`src/rtl/song_sequencer.sv`:
```
// song_sequencer: walks a song ROM and drives one-hot notes to the tone generator.
// Optional SONG_LOOP_EN: at song end, replay from address 0 instead of idling.
module song_sequencer #(
  parameter int BEAT_TICKS = 25_000_000,
  parameter int GAP_TICKS  = 2_000_000,
  parameter int ADDR_W     = 6
) (
  input  logic              clk,
  input  logic              rst_n,
  input  logic              start,
  input  logic              pause,
  input  logic              stop,
  output logic [ADDR_W-1:0] rom_addr,
  input  logic [7:0]        rom_data,
  output logic [6:0]        notes,
  output logic              ishigher,
  output logic              islower,
  output logic              busy,
  output logic              done
);

  typedef enum logic [2:0] {
    IDLE, FETCH, LOAD, PLAY, GAP
  } state_t;

  localparam logic [31:0] BEAT = 32'(BEAT_TICKS);
  localparam logic [31:0] GAP_LD =
    (GAP_TICKS > 0) ? 32'(GAP_TICKS - 1) : 32'd0;

  state_t            state, state_n;
  logic [ADDR_W-1:0] addr_n;
  logic [6:0]        notes_n, lat, lat_n;
  logic              hi_n, lo_n;
  logic              lat_hi, lat_hi_n;
  logic              lat_lo, lat_lo_n;
  logic              busy_n, done_n;
  logic [31:0]       cnt, cnt_n;
  logic              adv, fin;
  logic [2:0]        code;
  logic [1:0]        oct;
  logic [31:0]       beats;

  assign code  = rom_data[7:5];
  assign oct   = rom_data[4:3];
  assign beats = 32'(rom_data[2:0]) + 32'd1;

  function automatic logic [6:0] onehot(
    input logic [2:0] c
  );
    logic [6:0] r;
    case (c)
      3'd1:    r = 7'b1000000;
      3'd2:    r = 7'b0100000;
      3'd3:    r = 7'b0010000;
      3'd4:    r = 7'b0001000;
      3'd5:    r = 7'b0000100;
      3'd6:    r = 7'b0000010;
      3'd7:    r = 7'b0000001;
      default: r = 7'b0000000;
    endcase
    return r;
  endfunction

  always_ff @(posedge clk or negedge rst_n) begin
    if (!rst_n) begin
      state    <= IDLE;
      rom_addr <= '0;
      notes    <= '0;
      ishigher <= 1'b0;
      islower  <= 1'b0;
      busy     <= 1'b0;
      done     <= 1'b0;
      cnt      <= '0;
      lat      <= '0;
      lat_hi   <= 1'b0;
      lat_lo   <= 1'b0;
    end else begin
      state    <= state_n;
      rom_addr <= addr_n;
      notes    <= notes_n;
      ishigher <= hi_n;
      islower  <= lo_n;
      busy     <= busy_n;
      done     <= done_n;
      cnt      <= cnt_n;
      lat      <= lat_n;
      lat_hi   <= lat_hi_n;
      lat_lo   <= lat_lo_n;
    end
  end

  always_comb begin
    state_n  = state;
    addr_n   = rom_addr;
    notes_n  = notes;
    hi_n     = ishigher;
    lo_n     = islower;
    busy_n   = busy;
    done_n   = 1'b0;
    cnt_n    = cnt;
    lat_n    = lat;
    lat_hi_n = lat_hi;
    lat_lo_n = lat_lo;
    adv      = 1'b0;
    fin      = 1'b0;
    if (stop) begin
      state_n = IDLE;
      addr_n  = '0;
      notes_n = '0;
      hi_n    = 1'b0;
      lo_n    = 1'b0;
      busy_n  = 1'b0;
      cnt_n   = '0;
    end else begin
      case (state)
        IDLE: begin
          if (start) begin
            addr_n  = '0;
            busy_n  = 1'b1;
            state_n = FETCH;
          end
        end
        FETCH: state_n = LOAD;
        LOAD: begin
          if (oct == 2'b11) begin
            fin = 1'b1;
          end else begin
            lat_n    = onehot(code);
            lat_hi_n = (oct == 2'b01);
            lat_lo_n = (oct == 2'b10);
            notes_n  = lat_n;
            hi_n     = lat_hi_n;
            lo_n     = lat_lo_n;
            cnt_n    = beats * BEAT - 32'd1;
            state_n  = PLAY;
          end
        end
        PLAY: begin
          // paused: silent and frozen; latched note survives
          notes_n = '0;
          hi_n    = 1'b0;
          lo_n    = 1'b0;
          if (!pause) begin
            if (cnt == '0) begin
              if (GAP_TICKS > 0) begin
                cnt_n   = GAP_LD;
                state_n = GAP;
              end else begin
                adv = 1'b1;
              end
            end else begin
              notes_n = lat;
              hi_n    = lat_hi;
              lo_n    = lat_lo;
              cnt_n   = cnt - 32'd1;
            end
          end
        end
        GAP: begin
          notes_n = '0;
          hi_n    = 1'b0;
          lo_n    = 1'b0;
          if (!pause) begin
            if (cnt == '0) adv = 1'b1;
            else cnt_n = cnt - 32'd1;
          end
        end
        default: state_n = IDLE;
      endcase
      if (adv) begin
        if (rom_addr == '1) begin
          fin = 1'b1;
        end else begin
          addr_n  = rom_addr + ADDR_W'(1);
          state_n = FETCH;
        end
      end
      if (fin) begin
        done_n  = 1'b1;
        notes_n = '0;
        hi_n    = 1'b0;
        lo_n    = 1'b0;
`ifdef SONG_LOOP_EN
        addr_n  = '0;
        state_n = FETCH;
`else
        busy_n  = 1'b0;
        state_n = IDLE;
`endif
      end
    end
  end

endmodule

```
`config.mk`:
```
export PLATFORM = asap7
export DESIGN_NAME = song_sequencer
export DESIGN_NICKNAME = d
export VERILOG_FILES = /design/src/rtl/song_sequencer.sv
export SDC_FILE = /design/constraint.sdc
export NUM_CORES = 1
export LEC_CHECK = 0
export ABC_AREA = 1
export BUFFER_PORTS_ARGS = -buffer_cell BUFx4_ASAP7_75t_R
export CAP_MARGIN = 20
export CELL_PAD_IN_SITES_DETAIL_PLACEMENT = 1
export CELL_PAD_IN_SITES_GLOBAL_PLACEMENT = 2
export CORE_MARGIN = 1
export CORE_UTILIZATION = 25
export CORNER = WC
export CTS_CLUSTER_DIAMETER = 30
export DETAILED_ROUTE_END_ITERATION = 8
export GPL_TIMING_DRIVEN = 0
export PLACE_DENSITY = 0.64
export SLEW_MARGIN = 20
export SYNTH_ARGS = -nofsm -noshare
export SYNTH_HDL_FRONTEND = slang
export SYNTH_SLANG_ARGS = --single-unit
```
`constraint.sdc`:
```
# times in ps, capacitances in fF
create_clock -name clk -period 500 [get_ports clk]
set_input_delay 75 -clock clk [delete_from_list [all_inputs] [get_ports clk]]
set_output_delay 75 -clock clk [all_outputs]
set_load 0.5 [all_outputs]
```
`asap7_excerpts/config.mk`:
```
# From asap7/config.mk (excerpt)
# The design's config.mk overrides what is set with ?=.
export DONT_USE_CELLS          = *x1p*_ASAP7* *xp*_ASAP7*
export DONT_USE_CELLS          += SDF* ICG*
export PLACE_DENSITY ?= 0.60
export MIN_ROUTING_LAYER       ?= M2
export MIN_CLK_ROUTING_LAYER   ?= M4
export MAX_ROUTING_LAYER       ?= M7
```
`asap7_excerpts/tech.lef`:
```
# From asap7/lef/asap7_tech_1x_201209.lef (excerpt)
LAYER M2
  TYPE ROUTING ;
  DIRECTION HORIZONTAL ;
  WIDTH 0.018 ;
  PITCH 0.045 0.036 ;
END M2
LAYER M3
  TYPE ROUTING ;
  DIRECTION VERTICAL ;
  PITCH 0.036 ;
  WIDTH 0.018 ;
END M3
LAYER M4
  TYPE ROUTING ;
  DIRECTION HORIZONTAL ;
  PITCH 0.048 ;
  WIDTH 0.024 ;
END M4
LAYER M5
  TYPE ROUTING ;
  DIRECTION VERTICAL ;
  PITCH 0.048 ;
  WIDTH 0.024 ;
END M5
LAYER M6
  TYPE ROUTING ;
  DIRECTION HORIZONTAL ;
  PITCH 0.064 ;
  WIDTH 0.032 ;
END M6
LAYER M7
  TYPE ROUTING ;
  DIRECTION VERTICAL ;
  PITCH 0.064 ;
  WIDTH 0.032 ;
  TYPE ROUTING ;
  DIRECTION VERTICAL ;
END M7
# From asap7/lef/asap7sc7p5t_28_R_1x_220121a.lef (excerpt)
SITE asap7sc7p5t
  CLASS CORE ;
  SIZE 0.054 BY 0.270 ;
END asap7sc7p5t
```
`asap7_excerpts/setRC.tcl`:
```
# From asap7/setRC.tcl (excerpt)
# kohm/um and fF/um, for estimates until the routed wires are extracted.
set_layer_rc -layer M2 -resistance 4.62311E-02 -capacitance 1.84542E-01
set_layer_rc -layer M3 -resistance 3.63251E-02 -capacitance 1.53955E-01
set_layer_rc -layer M4 -resistance 2.03083E-02 -capacitance 1.89434E-01
set_layer_rc -layer M5 -resistance 1.93005E-02 -capacitance 1.71593E-01
set_layer_rc -layer M6 -resistance 1.18619E-02 -capacitance 1.76146E-01
set_layer_rc -layer M7 -resistance 1.25311E-02 -capacitance 1.47030E-01
set_wire_rc -signal -resistance 3.23151E-02 -capacitance 1.73323E-01
set_wire_rc -clock -resistance 5.13971E-02 -capacitance 1.44549E-01
```
`asap7_excerpts/cells.lib`:
```
/* An excerpt, not the whole library; the values are those that the flow read. Cells: for some kinds
   of gate, the type with the most total area after synthesis of run 1. It also covers part of the
   worst setup path after layout of run 1. Delay tables are given for some arcs of that path, cut to
   the rows and columns near its slews and loads. Where several tables fit an arc's edges, the
   slowest sets its delay; tables that set no delay on this path are left out. Units and nominal
   conditions, the same in each file, are given once. Other cells, attributes and tables are
   omitted. */
/* asap7/lib/NLDM/asap7sc7p5t_AO_RVT_SS_nldm_211120.lib.gz */
library (asap7sc7p5t_AO_RVT_SS_nldm_211120) {
  delay_model : table_lookup;
  capacitive_load_unit (1,ff);
  leakage_power_unit : "1pW";
  time_unit : "1ps";
  voltage_unit : "1V";
  input_threshold_pct_fall : 50;
  input_threshold_pct_rise : 50;
  nom_temperature : 100;
  nom_voltage : 0.63;
  output_threshold_pct_fall : 50;
  output_threshold_pct_rise : 50;
  slew_lower_threshold_pct_fall : 10;
  slew_lower_threshold_pct_rise : 10;
  slew_upper_threshold_pct_fall : 90;
  slew_upper_threshold_pct_rise : 90;
  operating_conditions (PVT_0P63V_100C) {
    process : 1;
    temperature : 100;
    voltage : 0.63;
  }
  lu_table_template (delay_template_7x7_x1) {
    variable_1 : input_net_transition;
    variable_2 : total_output_net_capacitance;
  }
  cell (AOI21x1_ASAP7_75t_R) {
    area : 0.11664;
    leakage_power () {
      value : 1808.77;
    }
    pin (Y) {
      direction : output;
      function : "(!A1 * !B) + (!A2 * !B)";
      max_capacitance : 23.04;
      timing () {
        related_pin : "B";
        timing_sense : negative_unate;
        timing_type : combinational;
        when : "(A1 * !A2)";
        cell_rise (delay_template_7x7_x1) {
          index_1 ("20, 40");
          index_2 ("0.36, 0.72");
          values ( \
            "17.0664, 19.4792", \
            "21.4104, 24.5949" \
          );
        }
      }
    }
    pin (A1) {
      direction : input;
      capacitance : 1.02945;
      rise_capacitance : 1.02081;
      fall_capacitance : 1.02945;
    }
    pin (A2) {
      direction : input;
      capacitance : 0.885352;
      rise_capacitance : 0.885352;
      fall_capacitance : 0.883103;
    }
    pin (B) {
      direction : input;
      capacitance : 1.06635;
      rise_capacitance : 1.06635;
      fall_capacitance : 1.06424;
    }
  }
}
/* asap7/lib/NLDM/asap7sc7p5t_INVBUF_RVT_SS_nldm_220122.lib.gz */
library (asap7sc7p5t_INVBUF_RVT_SS_nldm_211120) {
  lu_table_template (delay_template_7x7_x1) {
    variable_1 : input_net_transition;
    variable_2 : total_output_net_capacitance;
  }
  cell (BUFx6f_ASAP7_75t_R) {
    area : 0.1458;
    pin (Y) {
      direction : output;
      function : "A";
      max_capacitance : 184.32;
      timing () {
        related_pin : "A";
        timing_sense : positive_unate;
        timing_type : combinational;
        cell_rise (delay_template_7x7_x1) {
          index_1 ("40, 80");
          index_2 ("5.76, 11.52");
          values ( \
            "36.4116, 43.1712", \
            "45.89, 52.7456" \
          );
        }
      }
    }
    pin (A) {
      direction : input;
      capacitance : 1.11924;
      rise_capacitance : 1.11924;
      fall_capacitance : 1.11802;
    }
  }
}
/* asap7/lib/NLDM/asap7sc7p5t_OA_RVT_SS_nldm_211120.lib.gz */
library (asap7sc7p5t_OA_RVT_SS_nldm_211120) {
  lu_table_template (delay_template_7x7_x1) {
    variable_1 : input_net_transition;
    variable_2 : total_output_net_capacitance;
  }
  cell (OAI21x1_ASAP7_75t_R) {
    area : 0.11664;
    pin (Y) {
      direction : output;
      function : "(!A1 * !A2) + (!B)";
      max_capacitance : 46.08;
      timing () {
        related_pin : "A2";
        timing_sense : negative_unate;
        timing_type : combinational;
        cell_fall (delay_template_7x7_x1) {
          index_1 ("40, 80, 160");
          index_2 ("2.88, 5.76");
          values ( \
            "29.7873, 42.5537", \
            "38.1555, 52.697", \
            "50.472, 68.7485" \
          );
        }
      }
    }
    pin (A1) {
      direction : input;
      capacitance : 1.02824;
      rise_capacitance : 1.02824;
      fall_capacitance : 1.01848;
    }
    pin (A2) {
      direction : input;
      capacitance : 0.874367;
      rise_capacitance : 0.874367;
      fall_capacitance : 0.872499;
    }
    pin (B) {
      direction : input;
      capacitance : 1.16756;
      rise_capacitance : 1.16664;
      fall_capacitance : 1.16756;
    }
  }
}
/* asap7/lib/NLDM/asap7sc7p5t_SEQ_RVT_SS_nldm_220123.lib */
library (asap7sc7p5t_SEQ_RVT_SS_nldm_220123) {
  lu_table_template (delay_template_7x7) {
    variable_1 : input_net_transition;
    variable_2 : total_output_net_capacitance;
  }
  cell (DFFASRHQNx1_ASAP7_75t_R) {
    area : 0.37908;
    leakage_power () {
      value : 4004.39;
    }
    pin (QN) {
      direction : output;
      function : "IQN";
      max_capacitance : 46.08;
      timing () {
        related_pin : "CLK";
        timing_sense : non_unate;
        timing_type : rising_edge;
        cell_fall (delay_template_7x7) {
          index_1 ("20, 40");
          index_2 ("0.72, 1.44, 2.88, 5.76");
          values ( \
            "85.879, 95.2297, 109.433, 129.978", \
            "92.7843, 102.134, 116.347, 136.878" \
          );
        }
      }
    }
    pin (CLK) {
      direction : input;
      capacitance : 0.433982;
      rise_capacitance : 0.433982;
      fall_capacitance : 0.433396;
    }
    pin (D) {
      direction : input;
      capacitance : 0.527811;
      rise_capacitance : 0.527811;
      fall_capacitance : 0.521693;
    }
    pin (RESETN) {
      direction : input;
      capacitance : 0.704025;
      rise_capacitance : 0.704025;
      fall_capacitance : 0.701066;
    }
    pin (SETN) {
      direction : input;
      capacitance : 1.02641;
      rise_capacitance : 1.02641;
      fall_capacitance : 1.0259;
    }
    ff (IQN,IQNN) {
      clear : "!SETN";
      clocked_on : "CLK";
      next_state : "!D";
      preset : "!RESETN";
    }
  }
}
/* asap7/lib/NLDM/asap7sc7p5t_SIMPLE_RVT_SS_nldm_211120.lib.gz */
library (asap7sc7p5t_SIMPLE_RVT_SS_nldm_211120) {
  lu_table_template (delay_template_7x7_x1) {
    variable_1 : input_net_transition;
    variable_2 : total_output_net_capacitance;
  }
  cell (AND3x1_ASAP7_75t_R) {
    area : 0.08748;
    leakage_power () {
      value : 1507.8;
    }
    pin (Y) {
      direction : output;
      function : "(A * B * C)";
      max_capacitance : 46.08;
    }
    pin (A) {
      direction : input;
      capacitance : 0.548668;
      rise_capacitance : 0.547046;
      fall_capacitance : 0.548668;
    }
    pin (B) {
      direction : input;
      capacitance : 0.511133;
      rise_capacitance : 0.511133;
      fall_capacitance : 0.501984;
    }
    pin (C) {
      direction : input;
      capacitance : 0.510343;
      rise_capacitance : 0.510343;
      fall_capacitance : 0.499426;
    }
  }
  cell (NAND2x1_ASAP7_75t_R) {
    area : 0.08748;
    leakage_power () {
      value : 1019.9;
    }
    pin (Y) {
      direction : output;
      function : "(!A) + (!B)";
      max_capacitance : 46.08;
      timing () {
        related_pin : "A";
        timing_sense : negative_unate;
        timing_type : combinational;
        cell_rise (delay_template_7x7_x1) {
          index_1 ("20, 40, 80");
          index_2 ("1.44, 2.88, 5.76, 11.52");
          values ( \
            "25.1208, 34.5319, 53.1347, 90.0094", \
            "32.5429, 42.1174, 60.3528, 97.3364", \
            "44.0199, 56.3233, 75.6876, 112.783" \
          );
        }
      }
    }
    pin (A) {
      direction : input;
      capacitance : 0.924899;
      rise_capacitance : 0.924899;
      fall_capacitance : 0.89242;
    }
    pin (B) {
      direction : input;
      capacitance : 0.924444;
      rise_capacitance : 0.924352;
      fall_capacitance : 0.924444;
    }
  }
  cell (NOR2x1_ASAP7_75t_R) {
    area : 0.08748;
    leakage_power () {
      value : 1352.53;
    }
    pin (Y) {
      direction : output;
      function : "(!A * !B)";
      max_capacitance : 46.08;
    }
    pin (A) {
      direction : input;
      capacitance : 0.940205;
      rise_capacitance : 0.913092;
      fall_capacitance : 0.940205;
    }
    pin (B) {
      direction : input;
      capacitance : 0.955654;
      rise_capacitance : 0.955654;
      fall_capacitance : 0.953931;
    }
  }
  cell (NOR2x2_ASAP7_75t_R) {
    area : 0.1458;
    pin (Y) {
      direction : output;
      function : "(!A * !B)";
      max_capacitance : 92.16;
      timing () {
        related_pin : "B";
        timing_sense : negative_unate;
        timing_type : combinational;
        cell_fall (delay_template_7x7_x1) {
          index_1 ("20, 40, 80, 160");
          index_2 ("1.44, 2.88, 5.76");
          values ( \
            "15.6109, 19.4243, 26.5561", \
            "20.764, 25.9905, 34.0992", \
            "28.0662, 35.3628, 46.5631", \
            "38.5984, 48.7032, 64.3616" \
          );
        }
      }
    }
    pin (A) {
      direction : input;
      capacitance : 1.81013;
      rise_capacitance : 1.75854;
      fall_capacitance : 1.81013;
    }
    pin (B) {
      direction : input;
      capacitance : 1.92722;
      rise_capacitance : 1.92722;
      fall_capacitance : 1.9247;
    }
  }
}
```
======== Cells and area after synthesis of run 1, for the excerpt's cell types ========
instances and area
  library cell      number  total area (um^2)
  DFFASRHQNx1       61      23.124
  NAND2x1           61      5.336
  NOR2x1            58      5.074
  AND3x1            36      3.149
  AOI21x1           26      3.033
  OAI21x1           20      2.333
  NOR2x2            3       0.437
  BUFx6f            2       0.292
  other types (21)  197     17.846
  all cells         464     60.624

======== Slew, load and delay along the final worst setup path of run 1 ========
With extracted wires. A load is pins plus wire; the timer also models wire resistance, so a delay can differ from the table's value at that load.
start of the path
  kind .................................... register to register
  clock arrival at the launching flip-flop .. 91.1 ps
arc by arc
  library cell  arc      edge in and out  input wire delay (ps)  slew at the input (ps)  fanout  load capacitance (fF)  cell delay (ps)  arrival at the output (ps)
  DFFASRHQNx1   CLK->QN  rise->fall       0.0                    32.2                    2       1.62                   101.1            192.2
  NAND2x1       A->Y     fall->rise       0.1                    46.7                    2       1.63                   35.8             228.1
  NOR2x1        A->Y     rise->fall       0.1                    40.1                    3       2.55                   34.1             262.3
  NAND2x1       A->Y     fall->rise       0.4                    37.7                    2       3.21                   43.1             305.8
  NOR2x2        B->Y     rise->fall       0.6                    59.3                    2       3.48                   32.3             338.7
  NAND2x2       A->Y     fall->rise       0.6                    33.3                    3       3.98                   33.5             372.8
  OAI21x1       A2->Y    rise->fall       0.2                    41.7                    3       4.05                   35.1             408.1
  NAND2x2       A->Y     fall->rise       0.7                    51.3                    6       7.13                   50.1             458.9
  BUFx6f        A->Y     rise->rise       1.2                    74.2                    5       8.73                   47.4             507.5
  NOR2x2        B->Y     rise->fall       2.1                    30.2                    1       1.20                   17.5             527.0
  AOI21x1       B->Y     fall->rise       0.1                    28.1                    1       0.68                   21.3             548.4
end of the path
  arrival ................................. 548.5 ps
  data required time ...................... 563.5 ps
  path slack .............................. 15.0 ps

==> impl_metrics.json, run 1 <==
{
  "regToRegSetupSlack_ps": 15,
  "synth_most_common_cell": "INVx1",
  "worstMarginPinSlew_ps": 150.0,
  "p_sw_mw": 0.1199,
  "p_sw_share_pct": 37.47,
  "finalWirelength_microns": 1361,
  "synth_common_cells": "68 x INVx1, 61 x DFFASRHQNx1, 61 x NAND2x1",
  "clk_latency_ps": 92,
  "yosys.area.top_type_share_pct": 38.14,
  "synth-main-ff-cell": "DFFASRHQNx1",
  "clockBufferDepth": 2,
  "min_period_over_period_pct": 96.99,
  "fin_area_sq_um": 76.88,
  "yosys_warnings": 1,
  "critPathCaptureType": "register",
  "ant_nets": 0,
  "skew_ps": 6.235,
  "port_buffers": 29,
  "period_minus_slack_ps": 485.0,
  "reg2reg_from": "cnt[16]",
  "n_fill_cell": 1360,
  "slew_viol_final": 0,
  "vias": 4361,
  "antenna_cells": 0,
  "dp.final_hpwl_microns": 963.7,
  "gp_congestion": 0.5214,
  "cp_max_fo": 6,
  "clockRootBuffer": "BUFx4",
  "drc": 0,
  "yosysSeqAreaShare_pct": 38.14,
  "num_io_pins": 30,
  "viasPerCell": 5.950,
  "rsz0062_at_grt": "true",
  "max_freq_ghz": 2.062,
  "cts_tree": "built",
  "maxCapViolCount": 0,
  "grt_pass1_vias": 4266,
  "hp-class": "in2async",
  "crit_arrival_ps": 548,
  "die_height_microns": 17.57,
  "crit_start": "cnt[16]",
  "dieArea_sq_um": 308.8,
  "firstDrtPassIters": 2,
  "status": "finished, final reports clean",
  "worst_setup_path_start_kind": "register",
  "die_w_microns": 17.57,
  "setup_viol": 0,
  "htree_levels": 3,
  "ys_types": 29,
  "grt.total_usage_pct": 5.585,
  "endpoint": "cnt[18]",
  "dpl_cell_area_sq_um": 70.06,
  "r2r-end": "cnt[18]",
  "async_reset_ff_share_pct": 100.0,
  "final_nets": 627,
  "synth-seq-cells": 61,
  "grt_pass1_wl_microns": 2162,
  "grt_max_degree": 62,
  "overflow": 0,
  "numCtsBuffers": 9,
  "clk_pin_slew_worst_paths_ps": 33,
  "pwr-share-seq_pct": 34.1,
  "p_comb_share_pct": 37.4,
  "finalHoldViolations": 0,
  "avgRoutedWirePerCell_microns": 1.857,
  "synth_area_leader_cell": "DFFASRHQNx1",
  "syn_area_per_cell_sq_um": 0.1307,
  "synth_area_sq_um": 60.62,
  "drt_iter0_markers": 36,
  "numClockSinks": 61,
  "relSlewSlack_pct": 53.14,
  "synthTopCellsByArea": "DFFASRHQNx1 38%, NAND2x1 8.8%, NOR2x1 8.4%, AND3x1 5.2%, AOI21x1 5.0%",
  "core_area_sq_um": 238.5,
  "std_cell_rows": 57,
  "utilization_pct": 32.23,
  "p_per_area_mw_per_mm2": 4162,
  "reg2reg_depth": 10,
  "crit_type": "reg2reg",
  "p_int_mw": 0.1993,
  "drive_gt1_share_pct": 29.08,
  "ir_worst_vdd_mv": 1.373,
  "area_delta_synth_final_pct": 26.81,
  "start_util_pct": 25.42,
  "syn_inst": 464,
  "crit_required_ps": 564,
  "p_leak_nw": 814.3,
  "p_clk_share_pct": 28.5
}
-- flip-flops by register name (all words and copies together) (netlist names) --
| register | cells |
|---|---|
| lat | 7 |
| lat_lo | 1 |
| busy | 1 |
| rom_addr | 6 |
| notes | 7 |
| lat_hi | 1 |
| islower | 1 |
| done | 1 |
| state | 3 |
| cnt | 32 |
| ishigher | 1 |
-- cells by family after synthesis --
kind of cell / share of synthesized area [%]
simple gates: 30.11
compound gates: 20.42
buf+inv: 6.758
flops: 38.14
xor+xnor: 4.497
other cells: 0.07215
-- timing repair --
action / 4_1_cts / 5_1_grt
endpoints found under the hold margin: 0 / 15
setup buffers: 30 / 16
gates cloned: 0 / 1
pin swaps: 11 / 16
endpoints found under the setup margin: 50 / 42
gates resized for setup: 9 / 7
hold buffers: 0 / 1
-- layer usage --
metal | vias up | global-route usage, % | routed length (microns)
M4 | 22 | 1.681 | 70
M2 | 2480 | 12.93 | 590
M6 | 0 | 0 | 0
M3 | 124 | 11.26 | 677
M5 | 0 | 1.368 | 23
M7 | - | 0 | 0
M1 | 1735 | - | -
-- power by group through the flow --
stage,Sequential (mW),Combinational (mW),Clock [mW]
4_1_cts,0.110,0.114,0.0943
3_3_place_gp,0.113,0.103,0
3_5_place_dp,0.114,0.104,0
5_1_grt,0.110,0.127,0.0977
2_1_floorplan,0.112,0.0866,0
6_report,0.109,0.120,0.0910
-- how the worst min path moves through the flow --
stage | startpoint | to | depth (start not counted)
finish | rst_n | islower | 2
global placement | ishigher | ishigher | 1
global route | rst_n | islower | 2
floorplan | rst_n | busy | 0
detailed placement | islower | islower | 1
CTS | rst_n | done | 1
-- through the flow --
step	cells	total power, mW	setup WS [ps]	hold WS (ps)	setup TNS (ps)
2_1_floorplan	524	0.1988	-28.22	46.75	-537.3
3_3_place_gp	667	0.2160	-103.8	83.84	-3573
3_5_place_dp	667	0.2172	-107.9	85.03	-3779
4_1_cts	713	0.3177	0.7686	30.32	0
5_1_grt	733	0.3355	-9.315	3.701	-99.61
6_report	733	0.3200	15.03	11.47	0
-- critical path: stages (launching register included) --
cell and delay [ps]:
DFFASRHQNx1 101, NAND2x1 36, NOR2x1 34, NAND2x1 43, NOR2x2 32, NAND2x2 33
OAI21x1 35, NAND2x2 50, BUFx6f 47, NOR2x2 17, AOI21x1 21
-- placed cells by master, fill, tap and decap left out, types with 8 or more instances in the layout --
| master | netlist | routed |
|---|---|---|
| AND2x2 | 14 | 14 |
| AND3x1 | 36 | 35 |
| AO21x1 | 24 | 24 |
| AOI21x1 | 26 | 26 |
| AOI22x1 | 9 | 9 |
| BUFx2 | 7 | 44 |
| BUFx4 | 0 | 38 |
| DFFASRHQNx1 | 61 | 61 |
| INVx1 | 68 | 68 |
| NAND2x1 | 61 | 60 |
| NAND2x2 | 7 | 8 |
| NOR2x1 | 58 | 48 |
| NOR2x2 | 3 | 13 |
| OA21x2 | 13 | 13 |
| OAI21x1 | 20 | 20 |
| OAI22x1 | 10 | 10 |
| OR3x1 | 9 | 9 |
| TIEHIx1 | 1 | 61 |
| XOR2x2 | 16 | 16 |
-- final cells by class --
type / instances / area [sq um] / share of cell area (%)
plain buffers: 10 / 1.210 / 1.574
clock buffers: 12 / 1.502 / 1.953
clock inverters: 4 / 0.3353 / 0.4362
inverters: 69 / 3.062 / 3.983
multi-input cells: 323 / 34.25 / 44.55
flip-flops and latches: 61 / 23.12 / 30.08
well taps: 114 / 3.324 / 4.324
tie cells: 61 / 2.668 / 3.471
repair buffers: 79 / 7.407 / 9.634
(Power assumes the default switching activity.)
==> run 2: changes to the inputs <==
CORE_MARGIN = 2   (was 1)
CTS_CLUSTER_DIAMETER = 20   (was 30)
==> run 2 against run 1 <==
Flip-flop and latch count unchanged. Fmax decreased by 2.6%. Setup slack lost 13 ps. Via count is 1.9% lower. Clock power decreased by 3.7%. Global-route usage fell by 1.1 points. Combinational power decreased by 3%. Register-to-register slack worse by 13 ps. First-iteration DRC count up 120%. Critical path type unchanged. Largest power group unchanged. Highest routed layer unchanged.
==> impl_metrics.json, run 2 (synthesized netlist as in run 1, its figures left out) <==
{
  "m2_length_microns": 621,
  "numClockSinks": 61,
  "largest_register": "cnt",
  "max_freq_ghz": 2.009,
  "gp_congestion": 0.5417,
  "firstDrtPassIters": 4,
  "start_util_pct": 25.42,
  "grt_max_degree": 62,
  "cts_tree": "built",
  "ant_nets": 0,
  "layout_commonest_cell": "INVx1",
  "crit_required_ps": 587,
  "fin_tns_setup_ps": 0,
  "m4_length_microns": 61,
  "dieArea_sq_um": 383.1,
  "crit_arrival_ps": 585,
  "ir_worst_vdd_mv": 1.185,
  "overflow": 0,
  "top_regs": "cnt x32, lat x7, notes x7",
  "grt_pass1_wl_microns": 2234,
  "cp_max_fo": 5,
  "viasPerCell": 5.901,
  "skew_ps": 6.160,
  "drive_gt1_share_pct": 28.48,
  "clockRootBuffer": "BUFx4",
  "crit_type": "reg2reg",
  "dpl_cell_area_sq_um": 70.06,
  "worst_setup_path_start_kind": "register",
  "finalWirelength_microns": 1372,
  "p_int_mw": 0.1919,
  "die_height_microns": 19.57,
  "final_nets": 619,
  "std_cell_rows": 57,
  "slew_viol_final": 0,
  "core_area_sq_um": 238.5,
  "drt_iter0_markers": 80,
  "power.total_mw": 0.3134,
  "p_comb_share_pct": 36.9,
  "p_sw_share_pct": 38.51,
  "clk_pin_slew_worst_paths_ps": 34,
  "grt_pass1_vias": 4303,
  "status": "finished, final reports clean",
  "rsz0062_at_grt": "true",
  "area_delta_synth_final_pct": 25.11,
  "num_io_pins": 30,
  "period_minus_slack_ps": 497.8,
  "hp-class": "in2async",
  "largest_reg_flops": 32,
  "port_buffers": 29,
  "relSlewSlack_pct": 54.90,
  "vias": 4278,
  "pwr-share-seq_pct": 35.1,
  "final_cell_mix": "68 x INVx1, 61 x DFFASRHQNx1, 61 x TIEHIx1, 58 x NAND2x1, 47 x NOR2x1",
  "clockBufferDepth": 2,
  "maxCapViolCount": 0,
  "min_period_over_period_pct": 99.56,
  "p_leak_nw": 791.8,
  "p_sw_mw": 0.1207,
  "grt.total_usage_pct": 4.505,
  "dp.final_hpwl_microns": 990.4,
  "die_w_microns": 19.57,
  "numCtsBuffers": 9,
  "p_clk_share_pct": 28.0,
  "p_per_area_mw_per_mm2": 4132,
  "antenna_cells": 0,
  "clk_latency_ps": 92,
  "fin_area_sq_um": 75.85,
  "routed-wl-m3_microns": 669,
  "setup_viol": 0,
  "htree_levels": 3,
  "critPathCaptureType": "register",
  "drc": 0,
  "worstMarginPinSlew_ps": 144.3,
  "finalHoldViolations": 0,
  "avgRoutedWirePerCell_microns": 1.892
}
run 2: cell types whose count changed in the layout (fill, tap and decap cells not counted), moves of 2 or more:
cell / delta
BUFx2: -4
BUFx6f: -2
NAND2x1: -2
NAND2x2: +2
run 2: layout make-up:
| class | instances | area [sq um] |
|---|---|---|
| clock inverters | 4 | 0.3645 |
| flip-flops and latches | 61 | 23.12 |
| inverters | 69 | 3.047 |
| tie cells | 61 | 2.668 |
| repair buffers | 74 | 7.144 |
| well taps | 114 | 3.324 |
| multi-input cells | 323 | 34.22 |
| clock buffers | 12 | 1.371 |
| fillers | 1370 | 162.7 |
| plain buffers | 7 | 0.5832 |
run 2: final timing paths:
| check | start | to | slack, ps | depth (start not counted) |
|---|---|---|---|---|
| worst min-delay path | rst_n | rom_addr[2] | 9 | 2 |
| worst min register to register | islower | islower | 83 | 1 |
| min in group clk | rom_data[0] | cnt[6] | 38 | 3 |
| worst max register to register | cnt[9] | cnt[13] | 2 | 11 |
| worst max-delay path | cnt[9] | cnt[13] | 2 | 11 |
| max in group asynchronous | rst_n | cnt[6] | 397 | 3 |
run 2: per-stage QoR:
stage / util (%) / instances / hold WS [ps] / setup WS (ps)
global placement: 29.37 / 667 / 83.47 / -98.27
floorplan: - / 524 / 46.75 / -28.22
finish: 31.80 / 725 / 9.464 / 2.211
CTS: 31.54 / 720 / 27.69 / -10.75
detailed placement: 29.37 / 667 / 84.16 / -100.0
global route: 31.80 / 725 / 2.231 / -20.94
run 2: power groups by stage:
stage	logic, mW	clock network [mW]	registers, mW
final	0.116	0.0876	0.110
after global routing	0.123	0.0940	0.111
after CTS	0.116	0.0905	0.110
after detailed placement	0.104	0	0.114
after global placement	0.103	0	0.113
after floorplan	0.0866	0	0.112
run 2: repair_timing:
item | CTS | global route
pin swaps | 17 | 11
hold buffers | 0 | 1
setup buffers | 36 | 5
cloned | 1 | 0
resized for setup | 14 | 9
hold endpoints to repair | 0 | 15
endpoints found under the setup margin | 48 | 42
run 2: layer usage:
layer	part of all wire, %	vias up	GRT usage, %
M7	0	-	0
M6	0	0	0
M5	1.5	0	0.9506
M4	4.4	20	1.358
M3	49	103	8.962
M2	45	2435	10.62
M1	-	1720	-
run 2: worst max-delay path: stages, from the launching register on:
cell         delay [ps]
DFFASRHQNx1         107
NAND2x1              38
NOR2x1               38
NAND2x1              37
NOR2x2               29
BUFx2                36
NAND3x1              29
AOI21x1              31
BUFx3                45
BUFx3                31
AO21x1               35
OA21x2               36
==> run 3: changes to the inputs <==
==> constraint.sdc (replaced) <==
# times in ps, capacitances in fF
create_clock -name clk -period 500 [get_ports clk]
set_input_delay 100 -clock clk [delete_from_list [all_inputs] [get_ports clk]]
set_output_delay 100 -clock clk [all_outputs]
set_load 0.5 [all_outputs]
==> run 3 against run 2 <==
Non-clock buffer count fell by 1. Wire length did not move. Global-route usage did not move. Clock power barely moved. Total power barely moved. Clock skew barely moved. Sequential share of layout area barely moved. Cell count fell by 0.14%. Count of clock-buffer cells in the layout did not move. Sequential power barely moved. Flip-flop and latch count did not move. Hold slack improved by 2.4 ps. Largest power group unchanged.
==> impl_metrics.json, run 3 (synthesized netlist as in run 1, its figures left out) <==
{
  "drt_iter0_markers": 80,
  "crit_arrival_ps": 585,
  "grt_pass1_vias": 4303,
  "n_fill_cell": 1370,
  "firstDrtPassIters": 4,
  "drive_gt1_share_pct": 28.36,
  "hp-class": "in2async",
  "viasPerCell": 5.899,
  "cpMaxStageDelayCell": "DFFASRHQNx1",
  "ant_nets": 0,
  "regArea_sq_um": 23.12,
  "drc": 0,
  "largest_register": "cnt",
  "relSlewSlack_pct": 54.89,
  "crit_start": "cnt[9]",
  "worst_setup_path_start_kind": "register",
  "rsz0062_at_grt": "true",
  "p_per_area_mw_per_mm2": 4135,
  "skew_ps": 6.163,
  "ir_worst_vdd_mv": 1.185,
  "p_leak_nw": 790.8,
  "min_period_over_period_pct": 99.57,
  "die_w_microns": 19.57,
  "finalHoldViolations": 0,
  "crit_required_ps": 587,
  "vias": 4271,
  "gp_congestion": 0.5417,
  "final_cell_mix": "68 x INVx1, 61 x DFFASRHQNx1, 61 x TIEHIx1, 58 x NAND2x1, 47 x NOR2x1",
  "grt_pass1_wl_microns": 2234,
  "critPathCaptureType": "register",
  "top_regs": "cnt x32, lat x7, notes x7",
  "start_util_pct": 25.42,
  "area_delta_synth_final_pct": 24.99,
  "clockRootBuffer": "BUFx4",
  "avgRoutedWirePerCell_microns": 1.895,
  "worstMarginPinSlew_ps": 144.4,
  "grt.total_usage_pct": 4.505,
  "numCtsBuffers": 9,
  "clockBufferDepth": 2,
  "setup_viol": 0,
  "crit_type": "reg2reg",
  "status": "finished, final reports clean",
  "numClockSinks": 61,
  "period_minus_slack_ps": 497.9,
  "cp_max_fo": 5,
  "largest_reg_flops": 32,
  "core_area_sq_um": 238.5,
  "htree_levels": 3,
  "clk_pin_slew_worst_paths_ps": 34,
  "hold_buffers": 0,
  "overflow": 0,
  "dieArea_sq_um": 383.1,
  "dp.final_hpwl_microns": 990.4,
  "cp_cell_sequence": "NAND2x1, NOR2x1, NAND2x1, NOR2x2, BUFx2, NAND3x1, AOI21x1, BUFx3, BUFx3, AO21x1, OA21x2",
  "layout_commonest_cell": "INVx1",
  "power.total_mw": 0.3133,
  "max_freq_ghz": 2.009,
  "maxCapViolCount": 0,
  "cts_tree": "built",
  "multi_input_area_sq_um": 34.22,
  "grt_max_degree": 62,
  "reg2reg_from": "cnt[9]",
  "critPathMaxStageDelay_ps": 107,
  "finalWirelength_microns": 1372,
  "num_io_pins": 30,
  "clk_latency_ps": 92,
  "port_buffers": 29,
  "holdWs_ps": 11.88,
  "slew_viol_final": 0,
  "die_height_microns": 19.57,
  "final_nets": 618,
  "antenna_cells": 0,
  "std_cell_rows": 57
}
## run 3: changes by cell type in the layout (fill, tap and decap cells not counted), sizes merged
cell and delta:
BUF -1
## run 3: path summary, 6_finish.rpt
path	endpoint	slack (ps)	depth (start not counted)
min	rom_addr[2]	12	1
min in group clk	cnt[6]	64	3
max in group asynchronous	cnt[6]	395	2
max	cnt[13]	2	11
min reg2reg	islower	83	1
max reg2reg	cnt[13]	2	11
## run 3: what timing repair did
item,in CTS,in global routing
setup endpoints to repair,48,42
pin swaps,17,11
setup buffers,36,5
gates cloned,1,0
endpoints found under the hold margin,0,0
resized for setup,14,9
## run 3: layout make-up
class | count | share of cell area, %
buffer | 7 | 0.7697
clock buffer | 12 | 1.809
clock inverter | 4 | 0.4810
inverter | 69 | 4.022
multi-input combinational | 323 | 45.16
sequential | 61 | 30.52
tap | 114 | 4.387
tie | 61 | 3.521
timing repair buffer | 73 | 9.332
## run 3: critical path, delay by kind of cell (launching register included)
family / cells / cell delay (ps)
DFF: 1 / 107
and+or+nand+nor: 5 / 171
AOI/OAI and AO/OA: 3 / 102
buffers and inverters: 3 / 111
## run 3: power by group
part	switching, mW	total, mW	internal, mW
Sequential	0.0117	0.110	0.0982
Combinational	0.0633	0.116	0.0517
Clock	0.0456	0.0876	0.0419
Total	0.121	0.313	0.192
## run 3: metrics by stage
stage / cells / setup TNS [ps] / worst slack, ps / utilization (%) / instance area (sq um)
2_1_floorplan: 524 / -537.3 / -28.22 / - / 63.77
4_1_cts: 720 / -88.33 / -10.75 / 31.54 / 75.23
3_3_place_gp: 667 / -3572 / -98.27 / 29.37 / 70.06
5_1_grt: 724 / -364.7 / -20.94 / 31.77 / 75.77
6_report: 724 / 0 / 2.127 / 31.77 / 75.77
3_5_place_dp: 667 / -3592 / -100.0 / 29.37 / 70.06
## run 3: layer usage
metal	vias up	global-route usage (%)	routed length (microns)
M1	1718	-	-
M2	2436	10.62	622
M3	97	8.962	669
M4	20	1.358	60
M5	0	0.9506	20
M6	0	0	0
M7	-	0	0
